==> src/rtl/lsu_pkg.sv <==
// Shared encodings for the load/store unit: RV32I funct3 values, fault codes and FSM states.
package lsu_pkg;

  localparam logic [2:0] F3_B  = 3'b000;
  localparam logic [2:0] F3_H  = 3'b001;
  localparam logic [2:0] F3_W  = 3'b010;
  localparam logic [2:0] F3_BU = 3'b100;
  localparam logic [2:0] F3_HU = 3'b101;

  localparam logic [1:0] FLT_NONE = 2'b00;
  localparam logic [1:0] FLT_MIS  = 2'b01;
  localparam logic [1:0] FLT_OOR  = 2'b10;
  localparam logic [1:0] FLT_ILL  = 2'b11;

  typedef enum logic [2:0] {IDLE, LOAD, STORE, RMW_RD, RMW_WR, RESP} state_t;

endpackage

==> src/rtl/lsu_align.sv <==
// Byte-lane steering: extracts/extends load data from a memory word and merges
// sub-word store data into a previously read word.
module lsu_align
  import lsu_pkg::*;
(
  input  logic [31:0] ld_word,
  input  logic [31:0] st_word,
  input  logic [31:0] wdata,
  input  logic [1:0]  off,
  input  logic [2:0]  funct3,
  output logic [31:0] ld_data,
  output logic [31:0] st_data
);

  logic [31:0]        shifted;
  logic signed [7:0]  lane_b;
  logic signed [15:0] lane_h;

  always_comb begin
    shifted = ld_word >> {off, 3'b000};
    lane_b  = shifted[7:0];
    lane_h  = shifted[15:0];
    case (funct3)
      F3_B:    ld_data = 32'(lane_b);
      F3_H:    ld_data = 32'(lane_h);
      F3_BU:   ld_data = {24'b0, shifted[7:0]};
      F3_HU:   ld_data = {16'b0, shifted[15:0]};
      default: ld_data = ld_word;
    endcase
  end

  // Untouched lanes keep the just-read bytes so the full-word write is harmless.
  always_comb begin
    st_data = st_word;
    case (funct3)
      F3_B:    st_data[{off, 3'b000} +: 8]     = wdata[7:0];
      F3_H:    st_data[{off[1], 4'b0000} +: 16] = wdata[15:0];
      default: st_data = wdata;
    endcase
  end

endmodule

==> src/rtl/lsu_mem_stage.sv <==
// Load/store unit between EX/MEM and a word-addressed data memory without byte
// enables; sub-word stores are done as read-modify-write.
module lsu_mem_stage
  import lsu_pkg::*;
#(
  parameter int MEM_WORDS = 64
) (
  input  logic        clk,
  input  logic        reset,
  input  logic        req_valid,
  output logic        req_ready,
  input  logic        req_we,
  input  logic [2:0]  req_funct3,
  input  logic [31:0] req_addr,
  input  logic [31:0] req_wdata,
  input  logic [4:0]  req_rd,
  output logic        resp_valid,
  input  logic        resp_ready,
  output logic [31:0] resp_data,
  output logic [4:0]  resp_rd,
  output logic [1:0]  resp_fault,
  output logic        mem_read,
  output logic        mem_write,
  output logic [31:0] mem_addr,
  output logic [31:0] mem_wdata,
  input  logic [31:0] mem_rdata
);

  // Priority: illegal funct3 > misaligned > out of range.
  function automatic logic [1:0] fault_of(input logic we, input logic [2:0] f3,
                                          input logic [31:0] addr);
    logic ill, mis, oor;
    if (we) ill = !(f3 inside {F3_B, F3_H, F3_W});
    else    ill = f3 inside {3'b011, 3'b110, 3'b111};
    mis = ((f3[1:0] == 2'b01) && addr[0]) || ((f3[1:0] == 2'b10) && (addr[1:0] != 2'b00));
    oor = {2'b00, addr[31:2]} >= 32'(MEM_WORDS);
    if (ill)      return FLT_ILL;
    else if (mis) return FLT_MIS;
    else if (oor) return FLT_OOR;
    else          return FLT_NONE;
  endfunction

  state_t      state;
  logic [2:0]  f3_q;
  logic [31:0] addr_q;
  logic [31:0] wdata_q;
  logic [31:0] old_q;
  logic [31:0] resp_data_q;
  logic [4:0]  resp_rd_q;
  logic [1:0]  resp_fault_q;
  logic [1:0]  req_fault;
  logic [31:0] ld_data;
  logic [31:0] st_data;

  assign req_fault = fault_of(req_we, req_funct3, req_addr);

  lsu_align u_align (
    .ld_word (mem_rdata),
    .st_word (old_q),
    .wdata   (wdata_q),
    .off     (addr_q[1:0]),
    .funct3  (f3_q),
    .ld_data (ld_data),
    .st_data (st_data)
  );

  always_ff @(posedge clk or posedge reset) begin
    if (reset) begin
      state        <= IDLE;
      f3_q         <= '0;
      addr_q       <= '0;
      wdata_q      <= '0;
      old_q        <= '0;
      resp_data_q  <= '0;
      resp_rd_q    <= '0;
      resp_fault_q <= FLT_NONE;
    end else begin
      case (state)
        IDLE: if (req_valid) begin
          f3_q         <= req_funct3;
          addr_q       <= req_addr;
          wdata_q      <= req_wdata;
          resp_data_q  <= '0;
          resp_rd_q    <= req_we ? 5'd0 : req_rd;
          resp_fault_q <= req_fault;
          if (req_fault != FLT_NONE)  state <= RESP;
          else if (!req_we)           state <= LOAD;
          else if (req_funct3 == F3_W) state <= STORE;
          else                        state <= RMW_RD;
        end
        LOAD: begin
          resp_data_q <= ld_data;
          state       <= RESP;
        end
        STORE:  state <= RESP;
        RMW_RD: begin
          old_q <= mem_rdata;
          state <= RMW_WR;
        end
        RMW_WR: state <= RESP;
        RESP:   if (resp_ready) state <= IDLE;
        default: state <= IDLE;
      endcase
    end
  end

  assign req_ready  = (state == IDLE);
  assign resp_valid = (state == RESP);
  assign resp_data  = resp_valid ? resp_data_q  : 32'd0;
  assign resp_rd    = resp_valid ? resp_rd_q    : 5'd0;
  assign resp_fault = resp_valid ? resp_fault_q : FLT_NONE;
  assign mem_read   = (state == LOAD)  || (state == RMW_RD);
  assign mem_write  = (state == STORE) || (state == RMW_WR);
  assign mem_addr   = (state != IDLE) ? {2'b00, addr_q[31:2]} : 32'd0;
  assign mem_wdata  = (state == STORE)  ? wdata_q :
                      (state == RMW_WR) ? st_data : 32'd0;

endmodule

==> config.mk <==
export PLATFORM = ihp-sg13g2
export DESIGN_NAME = lsu_mem_stage
export DESIGN_NICKNAME = d
export VERILOG_FILES = /design/src/rtl/lsu_pkg.sv /design/src/rtl/lsu_align.sv /design/src/rtl/lsu_mem_stage.sv
export SDC_FILE = /design/constraint.sdc
export NUM_CORES = 1
export LEC_CHECK = 0
export BUFFER_PORTS_ARGS = -buffer_cell sg13g2_buf_2
export CAP_MARGIN = 20
export CORE_ASPECT_RATIO = 0.6
export CORE_MARGIN = 22
export CORE_UTILIZATION = 58
export DETAILED_ROUTE_END_ITERATION = 7
export PLACE_DENSITY = 0.95
export SETUP_SLACK_MARGIN = 0.4
export SLEW_MARGIN = 20
export SYNTH_ARGS = -nofsm -noshare
export SYNTH_HDL_FRONTEND = slang
export SYNTH_SLANG_ARGS = --single-unit
==> constraint.sdc <==
create_clock -name clk -period 6.3 [get_ports clk]
set_clock_uncertainty 0.1 [all_clocks]
set_input_delay 0.63 -clock clk [delete_from_list [all_inputs] [get_ports clk]]
set_output_delay 0.63 -clock clk [all_outputs]
set_load 0.005 [all_outputs]
==> results of run 1 <==
[path summary, 6_finish.rpt]
check                                               from                          end  slack, ns  cells after the start
worst max-delay path                state[0]$_DFFE_PP0P_                resp_data[25]       3.77                      8
worst min-delay path            resp_rd_q[2]$_DFFE_PP0P_     resp_rd_q[2]$_DFFE_PP0P_       0.18                      2
worst max register to register      state[0]$_DFFE_PP0P_         old_q[0]$_DFFE_PP0P_       4.13                      9
worst min register to register  resp_rd_q[2]$_DFFE_PP0P_     resp_rd_q[2]$_DFFE_PP0P_       0.18                      2
max in group asynchronous                          reset         old_q[0]$_DFFE_PP0P_       4.31                      7
min in group asynchronous                          reset  resp_fault_q[0]$_DFFE_PP0P_       0.55                      2
[kinds of logic after synthesis]
group / after synthesis / share of synthesized area, %
AO/OA/AOI/OAI: 155 / 12.2
buffers and inverters: 83 / 6.65
AND/OR/NAND/NOR: 219 / 14.4
XOR/XNOR: 1 / 0.107
other: 1 / 0.0534
multiplexers: 117 / 15.8
flip-flops: 141 / 50.9
[final cells by class]
class	count	share of cell area [%]
repair buffers	295	14.9
tie cells	2	0.0858
clock buffers	49	8.89
multi-input cells	492	34.1
clock inverters	13	0.418
inverters	23	0.740
flip-flops and latches	141	40.8
[through the flow]
step | utilization, % | worst slack, ns
after CTS | 73.2 | 3.76
after global placement | 66.4 | 4.04
after floorplan | - | 2.96
final | 73.2 | 3.77
after global routing | 73.2 | 3.63
after detailed placement | 66.4 | 3.98
[power by group]
group          internal [W]  total (W)  switching (W)
logic              0.000587    0.00119       0.000606
registers           0.00166    0.00182       0.000155
clock network      0.000758    0.00108       0.000325
total               0.00301    0.00409        0.00109
[cell usage in the layout, fill, tap and decap left out, types with 2 or more instances in the layout]
master    count
buf_2       213
dfrbpq_1    141
mux2_1      116
buf_1        82
and2_1       59
o21ai_1      51
a22oi_1      47
nor2b_1      44
nand2_1      43
inv_1        36
buf_8        33
a21oi_1      20
a21o_1       20
nand2b_1     19
nor2_1       17
buf_16       16
a221oi_1     13
nand3_1      10
nor4_1        6
a21oi_2       4
nand4_1       4
and4_1        3
nor2_2        3
nand2_2       2
or2_1         2
nand2b_2      2
tielo         2
[routing by layer]
metal	wire, µm	global-route usage, %
Metal5	228	0.238
Metal4	1530	0.430
Metal3	16900	20.4
Metal2	17000	27.3
[flip-flops by register name (all words and copies together), names as in the netlist]
signal / cells
old_q: 32
state: 3
resp_rd_q: 5
f3_q: 3
resp_fault_q: 2
addr_q: 32
wdata_q: 32
resp_data_q: 32
[critical path: cells and delay by family, from the launching register on]
kind	cells	cell delay, ns
buffers and inverters	6	0.91
flip-flops	1	0.20
AND/OR/NAND/NOR	2	0.32
==> out/summary.txt, run 1 <==
outcome: finished with violations
failing checks: fanout limit
die height: 163 µm
worst-margin pin slew: 0.433 ns
total wire length: 35.7 mm
CORE AREA: 23100 µm²
Post-Syn Area per Cell: 18.9 µm²
TritonCTS Buffers: 49
sequential area share after synthesis: 50.9%
Pins Over Slew Limit: 0
filler cell count in the final layout: 980
peak supply drop: 0.0171 V
worst skew pair latency: 0.36 ns
drt drc: 0
area share of the largest cell type after synthesis: 50.9%
CP endpoint kind: primary output
max-fanout violation count: 1
Nets: 1113
Multi-input gate area: 5760 µm²
htree depth: 5
Resized cells post-CTS: 0
Worst Hold Class: flop to flop
Hold-fix buffers, CTS: 0
Power Dens Cells: 242 nW/µm²
share of layout cells above drive strength 1: 27.1%
max_cap viols: 0
Final setup viols: 0
critical path launch point type: flop
Placed Instances: 953
drt pass-1 iters: 4
DR iter-0 viols: 427
Vias: 6536
Syn Std Cell Area: 13600 µm²
vias in the first global route: 6819
Non-Filler Instances: 1015
fin crit share: 40.1%
CP Cell Sequence: buf_1 > inv_1 > nor2_2 > buf_1 > buf_1 > buf_1 > and2_1 > buf_2
most numerous cell in the Yosys netlist: dfrbpq_1
total grt overflow: 0
worst slew margin relative to its limit: 82.7%
RSZ-0062 raised after global routing: false
fin area: 16900 µm²
root buffer cell: buf_8
total power: 0.00409 W
TritonCTS clock tree: built
Post-CTS Setup Inserts: 0
area delta synth->final: 24.5%
worst setup path class: flop to primary output
placed cell area: 15300 µm²
GPL Wtd Cong: 0.602
Routed Antenna Nets: 0
dominant cell type by area after synthesis: dfrbpq_1
initial antenna violation count: 0
CTS clock-pin slew for the worst setup and hold paths: 0.02 ns
Critical Path Max Stage Delay: 0.20 ns
Critical Path RT: 5.57 ns
Die Wd: 242 µm
crit path time final: 2.53 ns
CTS Buffer Depth: 3
distinct cell type count after synthesis: 34
top post-synthesis cells by count: dfrbpq_1, mux2_1, and2_1, o21ai_1, a22oi_1
Num Clock Sinks: 141
leakage power: 534 nW
most frequent CP cell: buf_1
total of flip-flops plus latches after synthesis: 141
Area contributors post-synth: dfrbpq_1, mux2_1, and2_1
Final Hold Viols: 0
Synth Flop Type: dfrbpq_1
Worst Path Arrival: 1.80 ns
Post-DP HPWL: 28.0 mm
largest net degree at the start of global routing: 17
full die area: 39300 µm²
I/O pin total: 216
Initial Utilization: 58.8%
port bufs: 213
first-pass GRT wire length: 52.3 mm
all-layer global routing usage: 11.9%
f_max: 396 MHz
diode count: 0
Synth warnings: 1
crit path max fanout: 8
FF+latch area: 6910 µm²
drt wl/cell: 35.2 µm
Cells after Synth: 717
Crit-path slowest cell: dfrbpq_1
row cnt: 31
routed vias/inst: 6.44
Tapcells: 0
setup TNS: 0 ns
final hold slack: 0.182 ns
Power figures use the tool's default switching activity.
==> run 2: changes to the inputs <==
- ABC_AREA: unset -> 1
- CORE_UTILIZATION: 58 -> 54
- PLACE_DENSITY: 0.95 -> 0.94
- clock period: 6.3 -> 2.6 ns (I/O delays scaled with it)
==> out/summary.txt, run 2 <==
drt drc: 0
total grt overflow: 0
Critical Path Max Stage Delay: 0.29 ns
TritonCTS Buffers: 49
htree depth: 5
Final setup viols: 0
worst setup path class: flop to primary output
diode count: 0
Non-Filler Instances: 1385
outcome: finished with violations
Routed Antenna Nets: 0
top post-synthesis cells by count: nand2_1, o21ai_1, dfrbpq_1, inv_1, nor2_1
all-layer global routing usage: 13.2%
drt wl/cell: 31.0 µm
CORE AREA: 25000 µm²
CP endpoint kind: primary output
distinct cell type count after synthesis: 29
Pins Over Slew Limit: 0
Crit-path slowest cell: dfrbpq_1
Post-Syn Area per Cell: 14.0 µm²
compound-cell area share of the yosys netlist: 13.2%
worst skew pair latency: 0.37 ns
GPL Wtd Cong: 0.570
mux cell area share after synthesis: 2.61%
largest net degree at the start of global routing: 17
Post-CTS Setup Inserts: 0
Final Hold Viols: 0
Tapcells: 0
Synth Flop Type: dfrbpq_1
final worst slack: 0.477 ns
max-fanout violation count: 1
area share of the largest cell type after synthesis: 49.6%
max_cap viols: 0
CP Cell Sequence: inv_2 > nor2_2 > buf_1 > nand2_1 > nor2_1 > a21oi_1 > o21ai_1 > buf_2
Place WS: 0.876 ns
dominant cell type by area after synthesis: dfrbpq_1
worst slew margin relative to its limit: 86.1%
Vias: 8715
CTS clock-pin slew for the worst setup and hold paths: 0.03 ns
f_max: 471 MHz
CTS Buffer Depth: 3
I/O pin total: 216
WL Metal3: 18.3 mm
peak supply drop: 0.0224 V
Simple-Gate Fraction of Synth Area: 25.7%
Worst Path Arrival: 1.76 ns
critical path launch point: addr_q[0]$_DFFE_PP0P_
routed vias/inst: 6.29
Num Clock Sinks: 141
most numerous cell in the Yosys netlist: nand2_1
Cells after Synth: 998
first-pass GRT wire length: 63.2 mm
final hold slack: 0.0252 ns
drt pass-1 iters: 5
area delta synth->final: 35.1%
Area contributors post-synth: dfrbpq_1, nand2_1, o21ai_1
full die area: 42300 µm²
row cnt: 32
Post-DP HPWL: 30.3 mm
failing checks: fanout limit
sequential area share after synthesis: 49.6%
vias in the first global route: 8434
Power Dens Cells: 543 nW/µm²
Die Wd: 251 µm
share of layout cells above drive strength 1: 20.9%
Worst Hold Class: primary input to flop
total power: 0.0102 W
routed length on Metal2: 20.6 mm
Initial Utilization: 55.7%
die height: 168 µm
Synth warnings: 1
commonest cells after routing, fill and taps aside: nand2_1, buf_2, o21ai_1
worst-margin pin slew: 0.349 ns
Syn Std Cell Area: 13900 µm²
leakage power: 564 nW
port bufs: 213
Min-Delay Startpoint: req_addr[24]
main combinational cell family by area after synthesis: simple AND/OR/NAND/NOR gates
DR iter-0 viols: 774
Critical R2R Launch: state[1]$_DFFE_PP0P_
total of flip-flops plus latches after synthesis: 141
DR WL Metal4: 3.82 mm
total wire length: 43.0 mm
critical path launch point type: flop
fin crit share: 81.7%
setup TNS: 0 ns
initial antenna violation count: 0
RSZ-0062 raised after global routing: false
most common cell after layout, fill and taps aside: nand2_1
Nets: 1483
Critical Path RT: 2.24 ns
post-synthesis xor/xnor area fraction: 0.104%
Placed Instances: 1247
crit path time final: 2.12 ns
root buffer cell: buf_8
TritonCTS clock tree: built
filler cell count in the final layout: 1006
crit path max fanout: 7
[run 2: cell types whose count changed after synthesis, moves of 14 or more]
cell and change:
a21o_1 -19, a22oi_1 -30, and2_1 -59, buf_4 -17, inv_1 +86, mux2_1 -96
nand2_1 +242, nand2b_1 -14, nand3_1 +15, nor2_1 +70, o21ai_1 +95
[run 2: stage by stage]
stage,util [%],instance area (µm²)
finish,75.2,18800
global route,75.2,18800
CTS,75.0,18800
detailed placement,63.9,16000
global placement,63.9,16000
floorplan,-,13900
[run 2: path summary, 6_finish.rpt]
path                                               end  slack [ns]  cells past startpoint
min in group asynchronous  resp_fault_q[0]$_DFFE_PP0P_        0.05                      2
setup / recovery                          mem_wdata[9]        0.48                      8
hold reg to reg             resp_data_q[2]$_DFFE_PP0P_        0.19                      2
max in group asynchronous        addr_q[9]$_DFFE_PP0P_        1.54                      5
setup reg to reg                 addr_q[3]$_DFFE_PP0P_        0.65                      9
hold / removal                  addr_q[24]$_DFFE_PP0P_        0.03                      3
[run 2: cell type report]
class                      instances  area, µm²  area share [%]
clock buffer                      49       1500            8.00
clock inverter                    13       70.8           0.376
inverter                         115        653            3.47
multi-input combinational        684       5820            30.9
sequential                       141       6910            36.7
tie                                2       14.5          0.0772
timing repair buffer             381       3840            20.4
[run 2: critical path: cells and delay by family (launching register included)]
family | cells | cell delay [ns]
AOI/OAI and AO/OA | 2 | 0.22
buffers and inverters | 3 | 0.45
and+or+nand+nor | 3 | 0.44
DFF | 1 | 0.29
[run 2: layer usage]
| metal | track usage (%) | part of all wire (%) |
|---|---|---|
| Metal2 | 31.8 | 48 |
| Metal3 | 20.3 | 43 |
| Metal4 | 2.05 | 8.9 |
| Metal5 | 0.116 | 0.63 |
[run 2: cells by family (layout without fill, tap and decap cells)]
group | Yosys count | in the layout
buf+inv | 172 | 558
compound gates | 198 | 198
xor+xnor | 1 | 1
other cells | 1 | 2
flops | 141 | 141
mux | 20 | 20
simple gates | 465 | 465
[run 2: where the power goes]
| part | total [W] | switching [W] | internal, W |
|---|---|---|---|
| Clock | 0.00267 | 0.000830 | 0.00184 |
| Sequential | 0.00421 | 0.000271 | 0.00393 |
| Combinational | 0.00334 | 0.00208 | 0.00126 |
[run 2: timing repair]
action,4_1_cts,5_1_grt
endpoints found under the setup margin,0,8
hold endpoints to repair,74,2
hold buffers,74,2
gates resized for setup,0,3
